==> config.mk <==
export PLATFORM = asap7
export DESIGN_NAME = memory_port_arbiter_flat
export DESIGN_NICKNAME = d
export VERILOG_FILES = /design/src/rtl/memory_port_arbiter_if.sv /design/src/rtl/memory_port_arbiter.sv /design/src/flat_wrapper.sv
export SDC_FILE = /design/constraint.sdc
export NUM_CORES = 1
export LEC_CHECK = 0
export BUFFER_PORTS_ARGS = -buffer_cell BUFx2_ASAP7_75t_R
export CELL_PAD_IN_SITES_DETAIL_PLACEMENT = 1
export CELL_PAD_IN_SITES_GLOBAL_PLACEMENT = 1
export CORE_ASPECT_RATIO = 0.9
export CORE_MARGIN = 2
export CORE_UTILIZATION = 22
export CORNER = WC
export DETAILED_ROUTE_END_ITERATION = 8
export PLACE_DENSITY_LB_ADDON = 0.1
export SYNTH_ARGS = -nofsm -noshare
export SYNTH_HDL_FRONTEND = slang
export SYNTH_SLANG_ARGS = --single-unit
==> constraint.sdc <==
# times in ps, capacitances in fF
create_clock -name clk -period 413 [get_ports clk]
set_input_delay 20.65 -clock clk [delete_from_list [all_inputs] [get_ports clk]]
set_output_delay 20.65 -clock clk [all_outputs]
set_load 5 [all_outputs]
==> src/rtl/memory_port_arbiter_if.sv <==
// Bundle shared by the fetch unit, the load/store unit, the data RAM and the IO register.
// The arbiter takes the slave side; requesters and the RAM sit on the master side.
interface memory_port_arbiter_if #(
  parameter int unsigned MEM_WORDS = 1024
);
  localparam int unsigned AW = $clog2(MEM_WORDS);

  logic          fetch_req;
  logic [31:0]   fetch_addr;
  logic          fetch_ack;
  logic [31:0]   fetch_rdata;
  logic          fetch_error;

  logic          data_req;
  logic          data_we;
  logic [3:0]    data_byte_en;
  logic [31:0]   data_addr;
  logic [31:0]   data_wdata;
  logic          data_ack;
  logic [31:0]   data_rdata;
  logic          data_error;

  logic          mem_en;
  logic [3:0]    mem_we;
  logic [AW-1:0] mem_addr;
  logic [31:0]   mem_wdata;
  logic [31:0]   mem_rdata;

  logic [7:0]    memory_mapped_io;

  modport slave (
    input  fetch_req, fetch_addr,
    output fetch_ack, fetch_rdata, fetch_error,
    input  data_req, data_we, data_byte_en, data_addr, data_wdata,
    output data_ack, data_rdata, data_error,
    output mem_en, mem_we, mem_addr, mem_wdata,
    input  mem_rdata,
    output memory_mapped_io
  );

  modport master (
    output fetch_req, fetch_addr,
    input  fetch_ack, fetch_rdata, fetch_error,
    output data_req, data_we, data_byte_en, data_addr, data_wdata,
    input  data_ack, data_rdata, data_error,
    input  mem_en, mem_we, mem_addr, mem_wdata,
    output mem_rdata,
    input  memory_mapped_io
  );
endinterface

==> src/rtl/memory_port_arbiter.sv <==
// Arbitrates the single-port data RAM between instruction fetch and load/store,
// and decodes the byte-wide memory-mapped IO register.
module memory_port_arbiter #(
  parameter int unsigned MEM_WORDS = 1024,
  parameter logic [31:0] IO_ADDR   = 32'h2000
) (
  input logic                  clk,
  input logic                  reset_n,
  memory_port_arbiter_if.slave bus
);
  localparam int unsigned AW        = $clog2(MEM_WORDS);
  localparam logic [31:0] MEM_BYTES = 32'(MEM_WORDS * 4);

  typedef enum logic [1:0] {
    IDLE   = 2'd0,
    RESP_F = 2'd1,
    RESP_D = 2'd2
  } state_t;

  state_t        r_state;
  state_t        w_state_nxt;
  logic          r_last_grant_data;
  logic          r_f_err;
  logic          r_d_err;
  logic          r_d_ram;
  logic [31:0]   r_d_val;
  logic [7:0]    r_io;

  logic          w_f_elig;
  logic          w_d_elig;
  logic          w_grant_f;
  logic          w_grant_d;
  logic          w_f_err;
  logic          w_d_io;
  logic          w_d_err;
  logic          w_d_ram;
  logic          w_mem_en;
  logic [3:0]    w_mem_we;
  logic [AW-1:0] w_mem_addr;
  logic [31:0]   w_mem_wdata;
  logic          w_f_ack;
  logic          w_d_ack;

  // Address decode: IO takes priority over the out-of-range check.
  assign w_f_err = (bus.fetch_addr[1:0] != 2'b00) || (bus.fetch_addr >= MEM_BYTES);
  assign w_d_io  = (bus.data_addr == IO_ADDR);
  assign w_d_err = !w_d_io && (bus.data_addr >= MEM_BYTES);
  assign w_d_ram = !w_d_io && !w_d_err;

  always_ff @(posedge clk) begin
    if (!reset_n) begin
      r_state <= IDLE;
    end else begin
      r_state <= w_state_nxt;
    end
  end

  // Grant selection; the requester being acknowledged this cycle sits out.
  always_comb begin
    w_state_nxt = IDLE;
    w_grant_f   = 1'b0;
    w_grant_d   = 1'b0;
    w_mem_en    = 1'b0;
    w_mem_we    = 4'h0;
    w_mem_addr  = '0;
    w_mem_wdata = 32'h0;
    w_f_elig    = reset_n && bus.fetch_req && (r_state != RESP_F);
    w_d_elig    = reset_n && bus.data_req && (r_state != RESP_D);

    if (w_d_elig && (!w_f_elig || !r_last_grant_data)) begin
      w_grant_d = 1'b1;
    end else if (w_f_elig) begin
      w_grant_f = 1'b1;
    end

    if (w_grant_d) begin
      w_state_nxt = RESP_D;
      w_mem_en    = w_d_ram;
      w_mem_addr  = bus.data_addr[AW+1:2];
      w_mem_wdata = bus.data_wdata;
      if (w_d_ram && bus.data_we) begin
        w_mem_we = bus.data_byte_en;
      end
    end else if (w_grant_f) begin
      w_state_nxt = RESP_F;
      w_mem_en    = !w_f_err;
      w_mem_addr  = bus.fetch_addr[AW+1:2];
    end
  end

  // Response bookkeeping captured in the grant cycle, plus the IO register.
  always_ff @(posedge clk) begin
    if (!reset_n) begin
      r_last_grant_data <= 1'b0;
      r_f_err           <= 1'b0;
      r_d_err           <= 1'b0;
      r_d_ram           <= 1'b0;
      r_d_val           <= 32'h0;
      r_io              <= 8'h00;
    end else if (w_grant_d) begin
      r_last_grant_data <= 1'b1;
      r_d_err           <= w_d_err;
      r_d_ram           <= w_d_ram;
      r_d_val           <= (w_d_io && !bus.data_we) ? {24'h0, r_io} : 32'h0;
      if (w_d_io && bus.data_we && bus.data_byte_en[0]) begin
        r_io <= bus.data_wdata[7:0];
      end
    end else if (w_grant_f) begin
      r_last_grant_data <= 1'b0;
      r_f_err           <= w_f_err;
    end
  end

  // Acks are gated by reset so a reset landing in a response cycle drops it.
  assign w_f_ack = reset_n && (r_state == RESP_F);
  assign w_d_ack = reset_n && (r_state == RESP_D);

  assign bus.fetch_ack        = w_f_ack;
  assign bus.fetch_error      = w_f_ack && r_f_err;
  assign bus.fetch_rdata      = (w_f_ack && !r_f_err) ? bus.mem_rdata : 32'h0;
  assign bus.data_ack         = w_d_ack;
  assign bus.data_error       = w_d_ack && r_d_err;
  assign bus.data_rdata       = w_d_ack ? (r_d_ram ? bus.mem_rdata : r_d_val) : 32'h0;
  assign bus.mem_en           = w_mem_en;
  assign bus.mem_we           = w_mem_we;
  assign bus.mem_addr         = w_mem_addr;
  assign bus.mem_wdata        = w_mem_wdata;
  assign bus.memory_mapped_io = r_io;
endmodule

==> src/flat_wrapper.sv <==
// flat-port wrapper written by rule: the top's interface ports become plain ports
module memory_port_arbiter_flat 
#(
  parameter int unsigned MEM_WORDS = 1024,
  parameter logic [31:0] IO_ADDR   = 32'h2000
)
  (clk, reset_n, bus_fetch_req, bus_fetch_addr, bus_fetch_ack, bus_fetch_rdata, bus_fetch_error, bus_data_req, bus_data_we, bus_data_byte_en, bus_data_addr, bus_data_wdata, bus_data_ack, bus_data_rdata, bus_data_error, bus_mem_en, bus_mem_we, bus_mem_addr, bus_mem_wdata, bus_mem_rdata, bus_memory_mapped_io);
  memory_port_arbiter_if #(.MEM_WORDS(MEM_WORDS)) bus_i ();
  input logic clk;
  input logic reset_n;
  input wire logic [$bits(bus_i.fetch_req)-1:0] bus_fetch_req;
  input wire logic [$bits(bus_i.fetch_addr)-1:0] bus_fetch_addr;
  output wire logic [$bits(bus_i.fetch_ack)-1:0] bus_fetch_ack;
  output wire logic [$bits(bus_i.fetch_rdata)-1:0] bus_fetch_rdata;
  output wire logic [$bits(bus_i.fetch_error)-1:0] bus_fetch_error;
  input wire logic [$bits(bus_i.data_req)-1:0] bus_data_req;
  input wire logic [$bits(bus_i.data_we)-1:0] bus_data_we;
  input wire logic [$bits(bus_i.data_byte_en)-1:0] bus_data_byte_en;
  input wire logic [$bits(bus_i.data_addr)-1:0] bus_data_addr;
  input wire logic [$bits(bus_i.data_wdata)-1:0] bus_data_wdata;
  output wire logic [$bits(bus_i.data_ack)-1:0] bus_data_ack;
  output wire logic [$bits(bus_i.data_rdata)-1:0] bus_data_rdata;
  output wire logic [$bits(bus_i.data_error)-1:0] bus_data_error;
  output wire logic [$bits(bus_i.mem_en)-1:0] bus_mem_en;
  output wire logic [$bits(bus_i.mem_we)-1:0] bus_mem_we;
  output wire logic [$bits(bus_i.mem_addr)-1:0] bus_mem_addr;
  output wire logic [$bits(bus_i.mem_wdata)-1:0] bus_mem_wdata;
  input wire logic [$bits(bus_i.mem_rdata)-1:0] bus_mem_rdata;
  output wire logic [$bits(bus_i.memory_mapped_io)-1:0] bus_memory_mapped_io;
  assign bus_i.fetch_req = bus_fetch_req;
  assign bus_i.fetch_addr = bus_fetch_addr;
  assign bus_fetch_ack = bus_i.fetch_ack;
  assign bus_fetch_rdata = bus_i.fetch_rdata;
  assign bus_fetch_error = bus_i.fetch_error;
  assign bus_i.data_req = bus_data_req;
  assign bus_i.data_we = bus_data_we;
  assign bus_i.data_byte_en = bus_data_byte_en;
  assign bus_i.data_addr = bus_data_addr;
  assign bus_i.data_wdata = bus_data_wdata;
  assign bus_data_ack = bus_i.data_ack;
  assign bus_data_rdata = bus_i.data_rdata;
  assign bus_data_error = bus_i.data_error;
  assign bus_mem_en = bus_i.mem_en;
  assign bus_mem_we = bus_i.mem_we;
  assign bus_mem_addr = bus_i.mem_addr;
  assign bus_mem_wdata = bus_i.mem_wdata;
  assign bus_i.mem_rdata = bus_mem_rdata;
  assign bus_memory_mapped_io = bus_i.memory_mapped_io;
  memory_port_arbiter #(.MEM_WORDS(MEM_WORDS), .IO_ADDR(IO_ADDR)) u_core (.clk(clk), .reset_n(reset_n), .bus(bus_i));
endmodule
==> asap7_excerpts/config.mk <==
# Some lines of asap7/config.mk
# The design's config.mk overrides what is set with ?=.
export DONT_USE_CELLS          = *x1p*_ASAP7* *xp*_ASAP7*
export DONT_USE_CELLS          += SDF* ICG*
export PLACE_DENSITY ?= 0.60
export MIN_ROUTING_LAYER       ?= M2
export MIN_CLK_ROUTING_LAYER   ?= M4
export MAX_ROUTING_LAYER       ?= M7
==> asap7_excerpts/tech.lef <==
# Some lines of asap7/lef/asap7_tech_1x_201209.lef
LAYER M2
  TYPE ROUTING ;
  DIRECTION HORIZONTAL ;
  WIDTH 0.018 ;
  PITCH 0.045 0.036 ;
END M2
LAYER M3
  TYPE ROUTING ;
  DIRECTION VERTICAL ;
  PITCH 0.036 ;
  WIDTH 0.018 ;
END M3
LAYER M4
  TYPE ROUTING ;
  DIRECTION HORIZONTAL ;
  PITCH 0.048 ;
  WIDTH 0.024 ;
END M4
LAYER M5
  TYPE ROUTING ;
  DIRECTION VERTICAL ;
  PITCH 0.048 ;
  WIDTH 0.024 ;
END M5
LAYER M6
  TYPE ROUTING ;
  DIRECTION HORIZONTAL ;
  PITCH 0.064 ;
  WIDTH 0.032 ;
END M6
LAYER M7
  TYPE ROUTING ;
  DIRECTION VERTICAL ;
  PITCH 0.064 ;
  WIDTH 0.032 ;
  TYPE ROUTING ;
  DIRECTION VERTICAL ;
END M7
# Some lines of asap7/lef/asap7sc7p5t_28_R_1x_220121a.lef
SITE asap7sc7p5t
  CLASS CORE ;
  SIZE 0.054 BY 0.270 ;
END asap7sc7p5t
==> asap7_excerpts/setRC.tcl <==
# Some lines of asap7/setRC.tcl
# Resistance in kohm and capacitance in fF, per um of wire. Final timing uses extracted values instead.
set_layer_rc -layer M2 -resistance 4.62311E-02 -capacitance 1.84542E-01
set_layer_rc -layer M3 -resistance 3.63251E-02 -capacitance 1.53955E-01
set_layer_rc -layer M4 -resistance 2.03083E-02 -capacitance 1.89434E-01
set_layer_rc -layer M5 -resistance 1.93005E-02 -capacitance 1.71593E-01
set_layer_rc -layer M6 -resistance 1.18619E-02 -capacitance 1.76146E-01
set_layer_rc -layer M7 -resistance 1.25311E-02 -capacitance 1.47030E-01
set_wire_rc -signal -resistance 3.23151E-02 -capacitance 1.73323E-01
set_wire_rc -clock -resistance 5.13971E-02 -capacitance 1.44549E-01
==> asap7_excerpts/cells.lib <==
/* Excerpt of the cell library that the flow read, with its values unchanged. Cells: for some kinds
   of gate, the type with the most instances after synthesis of run 1. It also covers part of the
   worst setup path after synthesis of run 1. Some of that path's arcs have their delay table, in
   full. All files have the units and conditions of the first. Other cells, attributes and tables
   are omitted. */
/* asap7/lib/NLDM/asap7sc7p5t_INVBUF_RVT_SS_nldm_220122.lib.gz */
library (asap7sc7p5t_INVBUF_RVT_SS_nldm_211120) {
  delay_model : table_lookup;
  capacitive_load_unit (1,ff);
  leakage_power_unit : "1pW";
  time_unit : "1ps";
  voltage_unit : "1V";
  nom_temperature : 100;
  nom_voltage : 0.63;
  operating_conditions (PVT_0P63V_100C) {
    process : 1;
    temperature : 100;
    voltage : 0.63;
  }
  lu_table_template (delay_template_7x7_x1) {
    variable_1 : input_net_transition;
    variable_2 : total_output_net_capacitance;
  }
  cell (BUFx2_ASAP7_75t_R) {
    area : 0.0729;
    leakage_power () {
      value : 1885.9;
    }
    pin (Y) {
      direction : output;
      function : "A";
    }
    pin (A) {
      direction : input;
      capacitance : 0.5065;
    }
  }
  cell (BUFx3_ASAP7_75t_R) {
    area : 0.08748;
    pin (Y) {
      direction : output;
      function : "A";
      timing () {
        related_pin : "A";
        timing_sense : positive_unate;
        timing_type : combinational;
        cell_fall (delay_template_7x7_x1) {
          index_1 ("5, 10, 20, 40, 80, 160, 320");
          index_2 ("1.44, 2.88, 5.76, 11.52, 23.04, 46.08, 92.16");
          values ( \
            "24.8193, 28.1881, 33.8516, 43.8214, 62.7618, 100.097, 174.548", \
            "26.432, 29.8185, 35.4588, 45.4512, 64.3912, 101.754, 176.216", \
            "30.0864, 33.4763, 39.1304, 49.1311, 68.0859, 105.434, 179.877", \
            "37.0392, 40.4033, 46.0787, 56.0753, 74.8951, 112.239, 186.67", \
            "47.6339, 51.3206, 57.2445, 67.4644, 86.3942, 123.388, 197.774", \
            "61.529, 65.5229, 72.0153, 82.5057, 101.724, 138.992, 212.794", \
            "79.2514, 83.8899, 91.0093, 102.165, 121.673, 158.937, 233.361" \
          );
        }
      }
    }
    pin (A) {
      direction : input;
      capacitance : 0.587707;
    }
  }
}
/* asap7/lib/NLDM/asap7sc7p5t_SIMPLE_RVT_SS_nldm_211120.lib.gz */
library (asap7sc7p5t_SIMPLE_RVT_SS_nldm_211120) {
  lu_table_template (delay_template_7x7_x1) {
    variable_1 : input_net_transition;
    variable_2 : total_output_net_capacitance;
  }
  cell (AND3x1_ASAP7_75t_R) {
    area : 0.08748;
    leakage_power () {
      value : 1507.8;
    }
    pin (Y) {
      direction : output;
      function : "(A * B * C)";
    }
    pin (A) {
      direction : input;
      capacitance : 0.548668;
    }
    pin (B) {
      direction : input;
      capacitance : 0.511133;
    }
    pin (C) {
      direction : input;
      capacitance : 0.510343;
    }
  }
  cell (NAND2x1_ASAP7_75t_R) {
    area : 0.08748;
    leakage_power () {
      value : 1019.9;
    }
    pin (Y) {
      direction : output;
      function : "(!A) + (!B)";
    }
    pin (A) {
      direction : input;
      capacitance : 0.924899;
    }
    pin (B) {
      direction : input;
      capacitance : 0.924444;
    }
  }
  cell (OR4x1_ASAP7_75t_R) {
    area : 0.10206;
    pin (Y) {
      direction : output;
      function : "(A) + (B) + (C) + (D)";
      timing () {
        related_pin : "B";
        timing_sense : positive_unate;
        timing_type : combinational;
        cell_fall (delay_template_7x7_x1) {
          index_1 ("5, 10, 20, 40, 80, 160, 320");
          index_2 ("0.72, 1.44, 2.88, 5.76, 11.52, 23.04, 46.08");
          values ( \
            "53.5933, 59.8954, 70.001, 86.7188, 116.28, 172.637, 284.142", \
            "54.46, 60.7786, 70.8689, 87.5914, 117.189, 173.514, 285.011", \
            "56.2461, 62.5703, 72.6589, 89.3761, 118.943, 175.312, 286.807", \
            "60.2463, 66.5584, 76.6712, 93.4106, 122.963, 179.326, 290.829", \
            "68.0551, 74.5163, 84.7357, 101.497, 131.176, 187.468, 298.966", \
            "79.5323, 86.1476, 96.8014, 114.194, 144.554, 201.183, 312.567", \
            "98.5122, 105.698, 116.668, 134.674, 165.344, 222.549, 334.694" \
          );
        }
      }
    }
    pin (A) {
      direction : input;
      capacitance : 0.553988;
    }
    pin (B) {
      direction : input;
      capacitance : 0.50988;
    }
    pin (C) {
      direction : input;
      capacitance : 0.505853;
    }
    pin (D) {
      direction : input;
      capacitance : 0.524946;
    }
  }
}
# Cells and area after synthesis of run 1, for the excerpt's cell types
# synth_cells_by_type
cell	count	area_um2
AND3x1	59	5.161
BUFx2	28	2.041
NAND2x1	25	2.187
OR4x1	16	1.633
BUFx3	5	0.437
other types (17)	157	19.421
all cells	290	30.880

# Cell delays on the worst setup path before layout of run 1
# No wires, ideal clock.
# synth_path_start
path_type	in2reg
input_arrival_ps	20.6
# synth_path_arcs
cell	pins	edge_in_out	in_slew_ps	load_fF	arc_delay_ps	t_out_ps
OR4x1	D to Y	fall to fall	0.0	0.47	53.7	74.3
OR5x1	E to Y	fall to fall	19.7	0.47	71.2	145.6
OR5x1	E to Y	fall to fall	23.4	2.64	90.7	236.2
BUFx6f	A to Y	fall to fall	46.6	5.52	40.5	276.7
OR4x1	B to Y	fall to fall	17.6	0.36	52.7	329.4
OA211x2	B to Y	fall to fall	18.6	0.59	53.4	382.8
BUFx3	A to Y	fall to fall	20.1	0.52	28.0	410.8
# synth_capture
arrival_ps	410.8
t_required_ps	404.8
setup_slack_ps	-6.0

==> results of run 1 <==
[flip-flops by register name (all words and copies together), names as in the netlist]
| signal | count |
|---|---|
| u_core.bus.memory_mapped_io | 8 |
| u_core.r_d_err | 1 |
| u_core.r_f_err | 1 |
| u_core.r_last_grant_data | 1 |
| u_core.r_state | 2 |
| u_core.r_d_ram | 1 |
| u_core.r_d_val | 8 |
[per-layer routing]
metal  track usage (%)  share of wire [%]  vias to the layer above
M1                   -                  -                     1546
M2                12.8                 31                     1938
M3                13.4                 41                      355
M4                5.71                 15                      169
M5                5.03                 13                        0
M6                   0                  0                        0
M7                   0                  0                        -
[kinds of logic (layout without fill, tap and decap cells)]
family	after synthesis	after routing	share of synthesized area, %
buf+inv	53	315	11.2
compound gates	37	37	14.4
flops	22	22	20.8
simple gates	177	177	53.2
fa+ha+maj	1	1	0.425
[worst reg2reg max path, stage by stage (launching register included)]
cell	delay (ps)
DFFHQNx1	102
AO22x2	51
AO21x2	47
BUFx6f	33
BUFx3	30
BUFx6f	29
OR5x1	67
NAND2x1	23
[power by group through the flow]
stage                     Clock [µW]  Sequential, µW  Combinational, µW
after floorplan                    0            53.2               31.0
after global routing            31.1            51.0               74.1
after global placement             0            53.0               60.1
after CTS                       29.4            51.0               70.0
after detailed placement           0            53.0               60.6
final                           29.1            51.0               70.9
[metrics by stage]
| stage | utilization (%) | TNS (ps) | hold WS [ps] |
|---|---|---|---|
| floorplan | - | 0 | 37.5 |
| global placement | 37.0 | -46.1 | 75.1 |
| detailed placement | 37.0 | -56.2 | 75.0 |
| CTS | 40.1 | -768 | 0.229 |
| global route | 40.9 | -2037 | 5.53 |
| finish | 40.9 | -740 | 6.63 |
[layout make-up]
| type | instances | share of cell area (%) |
|---|---|---|
| repair buffers | 292 | 43.3 |
| multi-input cells | 215 | 38.6 |
| flip-flops and latches | 22 | 11.4 |
| well taps | 82 | 4.26 |
| inverters | 19 | 1.69 |
| clock buffers | 4 | 0.753 |
[synth_stat cells]
| cell type | number |
|---|---|
| AND2x2 | 47 |
| AND3x1 | 59 |
| AO211x2 | 1 |
| AO21x1 | 2 |
| AO22x1 | 11 |
| AOI21x1 | 1 |
| BUFx2 | 28 |
| BUFx3 | 5 |
| BUFx6f | 1 |
| DFFHQNx1 | 22 |
| INVx1 | 19 |
| MAJx2 | 1 |
| NAND2x1 | 25 |
| NAND3x1 | 1 |
| NOR2x1 | 1 |
| NOR3x1 | 3 |
| OA211x2 | 8 |
| OA21x2 | 5 |
| OAI21x1 | 9 |
| OR3x1 | 11 |
| OR4x1 | 16 |
| OR5x1 | 14 |
[cell usage in the layout, fill, tap and decap left out]
master    synthesis  final
BUFx2            28    181
NAND2x1          25     24
INVx2             0      3
BUFx4             0      3
AND2x2           47     42
AO21x2            0      1
NAND2x2           0      1
AND3x1           59     57
BUFx10            0      2
OR5x1            14     14
INVx1            19     14
BUFx6f            1     17
MAJx2             1      1
BUFx3             5     90
OA211x2           8      8
AO21x1            2      1
BUFx12f           0      1
NAND3x1           1      1
AOI21x1           1      1
AO22x2            0      2
AND3x4            0      1
OR3x1            11     11
BUFx4f            0      2
AND3x2            0      1
OAI21x1           9      9
INVx3             0      1
AO22x1           11      9
NOR2x1            1      1
NOR3x2            0      1
AND2x4            0      5
INVx4             0      1
AO211x2           1      1
OR4x1            16     16
OA21x2            5      5
NOR3x1            3      2
DFFHQNx1         22     22
[what timing repair did]
action	CTS	global route
hold buffers	2	0
hold endpoints to repair	2	0
setup endpoints to repair	104	119
setup buffers	10	2
resized for setup	116	41
cloned	5	1
pin swaps	10	11
[path summary, 6_finish.rpt]
check | startpoint | end | slack, ps | depth (start not counted)
worst max-delay path | u_core.r_state[0] | bus_mem_en | -18 | 6
worst min-delay path | bus_data_req | u_core.r_last_grant_data | 7 | 3
worst max register to register | u_core.r_state[0] | u_core.r_d_val[0] | 13 | 7
worst min register to register | u_core.bus.memory_mapped_io[4] | u_core.r_d_val[4] | 100 | 2
==> metrics.md, run 1 <==
| Metric | Value |
|---|---|
| Status | `finished with violations` |
| Violated checks | `setup timing` |
| Family with the most delay on the worst path | `flip-flops` |
| Die H | `15.2 µm` |
| Part of the power in combinational logic | `47.0%` |
| DR vias | `4,008` |
| Total wire length | `1640 µm` |
| DRT antenna net count | `0` |
| Antenna Cells | `0` |
| Multi-input combinational cell area | `21.7 µm²` |
| Flop pwr share | `33.8%` |
| WL M2 | `509 µm` |
| Remaining DRCs | `0` |
| Post-synthesis sequential area ratio | `20.8%` |
| Pre-antenna DRT Iters | `4` |
| Global-route wire length before repair | `2320 µm` |
| WP buf/inv | `2` |
| VDD IR-drop max | `0.00109 V` |
| # setup viols final | `78` |
| Fillers | `983` |
| Max Fclk | `2320 MHz` |
| DP Cell Count | `610` |
| CTS clk-pin slew, worst paths | `36 ps` |
| Max Cap Viol | `0` |
| Total power | `151 µW` |
| Pwr/cell area | `2690 nW/µm²` |
| Number of global-route vias before repair | `4,072` |
| Clock group share of total power | `19.3%` |
| Cell-internal power | `99.6 µW` |
| CP Max Fanout | `4` |
| Slew Limit Fails | `0` |
| Clk_skew | `3.03 ps` |
| Placed cell area | `50.8 µm²` |
| Layout cell share with drive strength beyond 1 | `67.0%` |
| Via density | `6.32` |
| Die width | `16.5 µm` |
| CP Cell Sequence | `AO22x2, AO21x2, BUFx6f, OR3x1, NAND2x1, BUFx3` |
| Yosys reg bits | `22` |
| Tcrit/Tclk final | `104%` |
| P_sw | `50.5 µW` |
| Syn-to-layout area delta | `81.9%` |
| TritonCTS buffer count | `3` |
| Fin crit period | `431 ps` |
| Avg Inst Size Synth | `0.106 µm²` |
| Dpl hpwl | `1340 µm` |
| Worst Hold Class | `input port to flip-flop` |
| Grt ovf | `0` |
| Crit start category | `flip-flop` |
| Cell accounting for the most synthesized area | `DFFHQNx1` |
| Slowest CP cell | `DFFHQNx1` |
| Clock root cell | `BUFx4` |
| GPL Wtd Cong | `0.576` |
| WL M4 | `241 µm` |
| Synth area leaders | `DFFHQNx1, AND3x1, AND2x2` |
| Register area | `6.42 µm²` |
| Synthesized instance count | `290` |
| Clock sinks | `22` |
| Post-Syn Area | `30.9 µm²` |
| Leak | `1.00 µW` |
| Routed length per instance | `2.58 µm` |
| Critical path type | `flip-flop to primary output` |
| Initial Util | `22.5%` |
| Count of input and output buffers | `259` |
| Actual slew at the worst max-slew pin | `118 ps` |
| DIE AREA | `251 µm²` |
| Core Area | `137 µm²` |
| Netlist cell types | `22` |
| M3 wire len | `677 µm` |
| Boundary Pins | `260` |
| PnR worst setup slack | `-17.9 ps` |
| Design area | `56.2 µm²` |
| Share of the synthesized area in the top cell type | `20.8%` |
| CTS tree | `built` |
| Nets | `690` |
| Pin count of the biggest net entering global routing | `35` |
| Unrepaired setup endpoints after global routing | `yes` |
| Fin. Hold Viols | `0` |
| Post-Place Worst Slack | `-11.9 ps` |
| Worst Path Arrival | `410 ps` |
| Row count | `41` |
| Critical Path End Type | `primary output` |
| YS warnings | `1` |
| Initial drt markers | `91` |
| Max Root-Sink Buffers | `2` |
| Sw frac | `33.4%` |
| Clock Latency Late Sink | `76 ps` |
| CP peak stage delay | `102 ps` |
| Slew margin rel. | `63.3%` |
| Non-Filler Instances | `634` |
| GRT Resource Usage Total | `7.41%` |
| Syn Nets | `427` |
| Req. time, crit path | `392 ps` |
| Clock H-tree levels | `1` |
Note: power is estimated with default switching activity, not from simulation.
==> run 2: changes to the inputs <==
--- a/config.mk
+++ b/config.mk
@@ -6,11 +6,11 @@
 export NUM_CORES = 1
 export LEC_CHECK = 0
 export BUFFER_PORTS_ARGS = -buffer_cell BUFx2_ASAP7_75t_R
-export CELL_PAD_IN_SITES_DETAIL_PLACEMENT = 1
-export CELL_PAD_IN_SITES_GLOBAL_PLACEMENT = 1
+export CELL_PAD_IN_SITES_DETAIL_PLACEMENT = 0
+export CELL_PAD_IN_SITES_GLOBAL_PLACEMENT = 2
 export CORE_ASPECT_RATIO = 0.9
 export CORE_MARGIN = 2
-export CORE_UTILIZATION = 22
+export CORE_UTILIZATION = 16
 export CORNER = WC
 export DETAILED_ROUTE_END_ITERATION = 8
 export PLACE_DENSITY_LB_ADDON = 0.1
==> constraint.sdc (replaced) <==
# times in ps, capacitances in fF
create_clock -name clk -period 390 [get_ports clk]
set_input_delay 19.5 -clock clk [delete_from_list [all_inputs] [get_ports clk]]
set_output_delay 19.5 -clock clk [all_outputs]
set_load 5 [all_outputs]
==> run 2 against run 1 <==
The flow still finishes with violations (setup timing). Final area increased by 9.2%. Clock skew rose by 0.33 ps. Sequential power grew 5.7%. Final cell count up 3.0%. Global-route usage shrank 1.5 points. First-iteration DRC count down 3.3%. Wire length rose by 3.0%. Worst hold slack worse by 4.5 ps. Total power grew 12%. Via count shrank 2.7%. Sequential share of layout area down 0.96 points. Largest cell class unchanged. Largest power group unchanged.
==> metrics.md, run 2 (synthesis results as in run 1) <==
| Metric | Value |
|---|---|
| Initial Util | `16.3% (-6.1 points)` |
| M3 wire len | `576 µm (-15%)` |
| Hold Startpoint | `bus_data_we` |
| Count of input and output buffers | `259 (unchanged)` |
| Pin count of the biggest net entering global routing | `35 (unchanged)` |
| Unrepaired setup endpoints after global routing | `yes` |
| Initial drt markers | `88 (-3.3%)` |
| Violated checks | `setup timing` |
| DRT antenna net count | `0 (unchanged)` |
| Critical path type | `flip-flop to primary output` |
| Fin. Hold Viols | `0 (unchanged)` |
| Layout cell share with drive strength beyond 1 | `68.8% (+1.7 points)` |
| Actual slew at the worst max-slew pin | `123 ps (+5.13 ps)` |
| Routed length per instance | `2.58 µm (about the same)` |
| Max Root-Sink Buffers | `2 (unchanged)` |
| Antenna Cells | `0 (unchanged)` |
| Dpl hpwl | `1380 µm (+2.6%)` |
| Tcrit/Tclk final | `112%` |
| Worst Path Arrival | `418 ps (+8 ps)` |
| Crit start category | `flip-flop` |
| WL M2 | `638 µm (+25%)` |
| Multi-input combinational cell area | `22.8 µm² (+5.2%)` |
| Most common cell after layout, fill and taps aside | `BUFx2` |
| GPL Wtd Cong | `0.538 (-6.6%)` |
| Number of global-route vias before repair | `3,875 (-4.8%)` |
| Via density | `5.97 (-5.6%)` |
| Status | `finished with violations` |
| Leak | `1.20 µW (+20%)` |
| Clock root cell | `BUFx4` |
| Final hold slack | `2.14 ps (-4.50 ps)` |
| Nets | `695 (+0.72%)` |
| DR vias | `3,899 (-2.7%)` |
| Row count | `48 (+17%)` |
| Boundary Pins | `260 (unchanged)` |
| VDD IR-drop max | `0.000561 V (-48%)` |
| Pre-antenna DRT Iters | `4 (unchanged)` |
| CP Max Fanout | `6 (+2)` |
| Clock Latency Late Sink | `77 ps (about the same)` |
| Grt ovf | `0 (unchanged)` |
| Crit. Startpoint | `u_core.r_state[0]` |
| Clk_skew | `3.36 ps (+0.331 ps)` |
| Die width | `18.6 µm (+13%)` |
| PnR worst setup slack | `-47.7 ps (-29.8 ps)` |
| Total wire length | `1690 µm (+3.0%)` |
| CTS clk-pin slew, worst paths | `39 ps (+3 ps)` |
| Die H | `17.2 µm (+13%)` |
| Core Area | `189 µm² (+37%)` |
| Clock sinks | `22 (unchanged)` |
| Max Fclk | `2280 MHz` |
| Syn-to-layout area delta | `98.6%` |
| Pwr/cell area | `2750 nW/µm² (+2.4%)` |
| Critical Path End Type | `primary output` |
| CTS tree | `built` |
| GRT Resource Usage Total | `5.87% (-1.5 points)` |
| Global-route wire length before repair | `2350 µm (+1.6%)` |
| TritonCTS buffer count | `3 (unchanged)` |
| Slew Limit Fails | `0 (unchanged)` |
| Register area | `6.42 µm² (unchanged)` |
| Worst Hold Class | `input port to flip-flop` |
| Most frequent cells in the layout | `BUFx2, BUFx3, AND3x1, BUFx6f, AND2x2` |
| Slew margin rel. | `61.7% (-1.6 points)` |
| Remaining DRCs | `0 (unchanged)` |
| WL M4 | `281 µm (+17%)` |
| Req. time, crit path | `371 ps (-22 ps)` |
| Fin crit period | `438 ps` |
| Clock H-tree levels | `1 (unchanged)` |
| # setup viols final | `113 (+45%)` |
| Max Cap Viol | `0 (unchanged)` |
| Setup TNS | `-3503 ps (-2763 ps)` |
| DIE AREA | `320 µm² (+27%)` |
| Fillers | `963 (-2.0%)` |
| Launch point of the worst reg-to-reg path | `u_core.r_state[1]` |
-- run 2: path summary, 6_finish.rpt --
| path | to | slack (ps) | depth (start not counted) |
|---|---|---|---|
| worst max-delay path | bus_fetch_rdata[20] | -48 | 7 |
| worst min-delay path | u_core.r_d_val[3] | 2 | 3 |
| worst max register to register | u_core.r_d_val[4] | 9 | 7 |
| worst min register to register | u_core.r_d_val[2] | 94 | 2 |
-- run 2: final cells by class --
cell class | count | share of cell area, %
repair buffers | 297 | 45.7
well taps | 96 | 4.56
clock buffers | 3 | 0.499
multi-input cells | 215 | 37.2
inverters | 19 | 1.50
clock inverters | 1 | 0.119
flip-flops and latches | 22 | 10.5
-- run 2: stage by stage --
stage / util, % / total power, µW / area, µm² / std cells / setup slack, ps
after floorplan: - / 89.2 / 31.0 / 290 / -12.8
after global placement: 27.4 / 122 / 51.8 / 629 / -42.4
after detailed placement: 27.4 / 122 / 51.8 / 629 / -43.3
after CTS: 31.1 / 167 / 58.8 / 648 / -51.1
after global routing: 32.5 / 175 / 61.3 / 653 / -63.6
final: 32.5 / 169 / 61.3 / 653 / -47.7
-- run 2: where the power goes --
part / total (µW) / switching (µW) / internal, µW / leakage [µW]
combinational: 85.8 / 39.0 / 45.7 / 1.14
sequential: 53.9 / 0.473 / 53.3 / 0.0564
clock: 29.3 / 17.5 / 11.8 / 0.00601
total: 169 / 56.9 / 111 / 1.20
-- run 2: routing by layer --
layer,track usage (%),part of all wire [%],vias up
M7,0,0,-
M2,12.1,38,1893
M1,-,-,1555
M6,0,0,0
M5,3.90,11,2
M3,8.66,34,320
M4,4.94,17,129
-- run 2: timing repair --
item / CTS / global route
hold endpoints to repair: 2 / 0
resized for setup: 214 / 66
pin swaps: 23 / 36
setup buffers: 6 / 2
hold buffers: 2 / 0
endpoints found under the setup margin: 120 / 124
gates cloned: 7 / 4
-- run 2: critical path, stage by stage, from the launching register on --
cell and delay [ps]:
DFFHQNx1 99, INVx2 30, BUFx6f 31, AND3x4 49, BUFx6f 33, BUFx12f 23
AND3x1 35, BUFx3 37
==> run 3: changes to the inputs <==
--- a/config.mk
+++ b/config.mk
@@ -6,6 +6,7 @@
 export NUM_CORES = 1
 export LEC_CHECK = 0
 export BUFFER_PORTS_ARGS = -buffer_cell BUFx2_ASAP7_75t_R
+export CAP_MARGIN = 10
 export CELL_PAD_IN_SITES_DETAIL_PLACEMENT = 0
 export CELL_PAD_IN_SITES_GLOBAL_PLACEMENT = 2
 export CORE_ASPECT_RATIO = 0.9
@@ -13,6 +14,7 @@
 export CORE_UTILIZATION = 16
 export CORNER = WC
 export DETAILED_ROUTE_END_ITERATION = 8
+export MAX_ROUTING_LAYER = M5
 export PLACE_DENSITY_LB_ADDON = 0.1
 export SYNTH_ARGS = -nofsm -noshare
 export SYNTH_HDL_FRONTEND = slang
==> run 3 against run 2 <==
The run still ends with setup timing unresolved. Clock-buffer cell count is the same. Largest cell class unchanged. Clock power is essentially flat. Register-to-register slack lost 4 ps. First-iteration DRC count shrank 39%.
==> metrics.md, run 3 (synthesis results as in run 1) <==
| Metric | Value |
|---|---|
| Initial Util | `16.3% (unchanged)` |
| Utilization after layout | `32.1% (-0.37 points)` |
| Pwr/cell area | `2790 nW/µm² (+1.3%)` |
| Slew margin rel. | `61.8% (+0.15 points)` |
| Max Root-Sink Buffers | `2 (unchanged)` |
| Nets | `686 (-1.3%)` |
| Clock sinks | `22 (unchanged)` |
| Routed length per instance | `2.57 µm (-0.59%)` |
| Max Fclk | `2280 MHz (-0.14%)` |
| Critical Path End Type | `primary output` |
| Core Area | `189 µm² (unchanged)` |
| M3 Resource Use GR | `8.77% (+0.11 points)` |
| Crit start category | `flip-flop` |
| TritonCTS buffer count | `3 (unchanged)` |
| Most common cell after layout, fill and taps aside | `BUFx2` |
| Max Cap Viol | `0 (unchanged)` |
| Busiest grt layer | `M2` |
| Total wire length | `1650 µm (-2.0%)` |
| Pin count of the biggest net entering global routing | `35 (unchanged)` |
| Count of input and output buffers | `259 (unchanged)` |
| Fin. Hold Viols | `0 (unchanged)` |
| Global-route wire length before repair | `2320 µm (-1.3%)` |
| Most frequent cells in the layout | `BUFx2, BUFx3, AND3x1, BUFx6f, AND2x2` |
| Worst Hold Class | `input port to flip-flop` |
| Status | `finished with violations` |
| Die H | `17.2 µm (unchanged)` |
| CTS tree | `built` |
| Pre-antenna DRT Iters | `4 (unchanged)` |
| DR vias | `3,781 (-3.0%)` |
| GRT Resource Usage Total | `7.60% (+1.7 points)` |
| Unrepaired setup endpoints after global routing | `yes` |
| Initial drt markers | `54 (-39%)` |
| Clk_skew | `4.58 ps (+1.22 ps)` |
| Remaining DRCs | `0 (unchanged)` |
| CP Max Fanout | `3 (-3)` |
| Dpl hpwl | `1380 µm (-0.15%)` |
| Via density | `5.87 (-1.7%)` |
| Actual slew at the worst max-slew pin | `122 ps (-0.464 ps)` |
| Clock H-tree levels | `1 (unchanged)` |
| GPL Wtd Cong | `0.598 (+11%)` |
| M4 Usage GRT | `4.98% (+0.037 points)` |
| Die width | `18.6 µm (unchanged)` |
| Syn-to-layout area delta | `96.3%` |
| Req. time, crit path | `371 ps (about the same)` |
| Clock Latency Late Sink | `77 ps (about the same)` |
| Boundary Pins | `260 (unchanged)` |
| Tcrit/Tclk final | `112% (+0.16 points)` |
| Worst Path Arrival | `419 ps (about the same)` |
| Layout cell share with drive strength beyond 1 | `67.9% (-0.88 points)` |
| Fin crit period | `438 ps (+0.620 ps)` |
| # setup viols final | `113 (unchanged)` |
| Clock root cell | `BUFx4` |
| Violated checks | `setup timing` |
| Row count | `48 (unchanged)` |
| Fillers | `938 (-2.6%)` |
| Post-Place Worst Slack | `-42.6 ps (+0.733 ps)` |
| Grt ovf | `0 (unchanged)` |
| M2 usage | `12.2% (+0.084 points)` |
| PnR worst setup slack | `-48.3 ps (-0.620 ps)` |
| DRT antenna net count | `0 (unchanged)` |
| Leak | `1.19 µW (-1.2%)` |
| Slew Limit Fails | `0 (unchanged)` |
| Number of global-route vias before repair | `3,845 (-0.77%)` |
| Critical path type | `flip-flop to primary output` |
| CTS clk-pin slew, worst paths | `40 ps (about the same)` |
| Antenna Cells | `0 (unchanged)` |
| VDD IR-drop max | `0.00104 V (+86%)` |
| DIE AREA | `320 µm² (unchanged)` |
## run 3: cell types whose count changed in the layout (fill, tap and decap cells not counted)
cell    before  now
BUFx3       75   65
BUFx10       1    2
NOR3x2       1    0
AND3x4       1    0
NOR3x1       2    3
BUFx2      156  153
AND3x1      57   58
BUFx6f      49   52
## run 3: what timing repair did
action / in CTS / in global routing
pin swaps: 17 / 18
hold endpoints to repair: 2 / 0
endpoints found under the setup margin: 115 / 124
resized for setup: 248 / 35
setup buffers: 5 / 0
cloned: 4 / 0
hold buffers: 2 / 0
## run 3: path summary, 6_finish.rpt
path                             startpoint                end  slack, ps  depth (start not counted)
max                       u_core.r_state[0]         bus_mem_en        -48                          6
min                             bus_data_we  u_core.r_d_val[0]          3                          3
max reg2reg               u_core.r_state[0]  u_core.r_d_val[5]          6                          6
min reg2reg  u_core.bus.memory_mapped_io[6]  u_core.r_d_val[6]         96                          2
## run 3: metrics by stage
stage | instance area, µm² | setup TNS [ps] | hold slack (ps) | total power [µW] | cells
after floorplan | 31.0 | -137 | 36.4 | 89.2 | 290
after global placement | 51.8 | -566 | 73.9 | 122 | 629
after detailed placement | 51.8 | -550 | 73.4 | 122 | 629
after CTS | 59.4 | -3916 | 2.47 | 168 | 644
after global routing | 60.6 | -5707 | 2.26 | 175 | 644
final | 60.6 | -3761 | 2.94 | 169 | 644
## run 3: layer usage
| layer | vias up | wire length (µm) |
|---|---|---|
| M4 | 112 | 286 |
| M7 | - | 0 |
| M3 | 310 | 563 |
| M2 | 1821 | 633 |
| M5 | 0 | 169 |
| M6 | 0 | 0 |
| M1 | 1538 | - |
## run 3: cell type report
class	instances	area, µm²	share of cell area, %
timing repair buffer	288	27.6	45.5
multi-input combinational	215	22.5	37.2
sequential	22	6.42	10.6
tap	96	2.80	4.62
inverter	19	0.919	1.52
clock buffer	3	0.306	0.505
clock inverter	1	0.0729	0.120
## run 3: power breakdown
group	leakage (µW)	switching, µW	internal [µW]
sequential	0.0564	0.478	53.3
clock	0.00601	17.4	11.8
combinational	1.13	38.7	46.2
## run 3: critical path, cell delays in order (launching register included)
cell and delay (ps):
DFFHQNx1 100, AO22x2 52, AO21x2 50, BUFx3 35
OR3x1 52, NAND2x2 21, BUFx6f 30
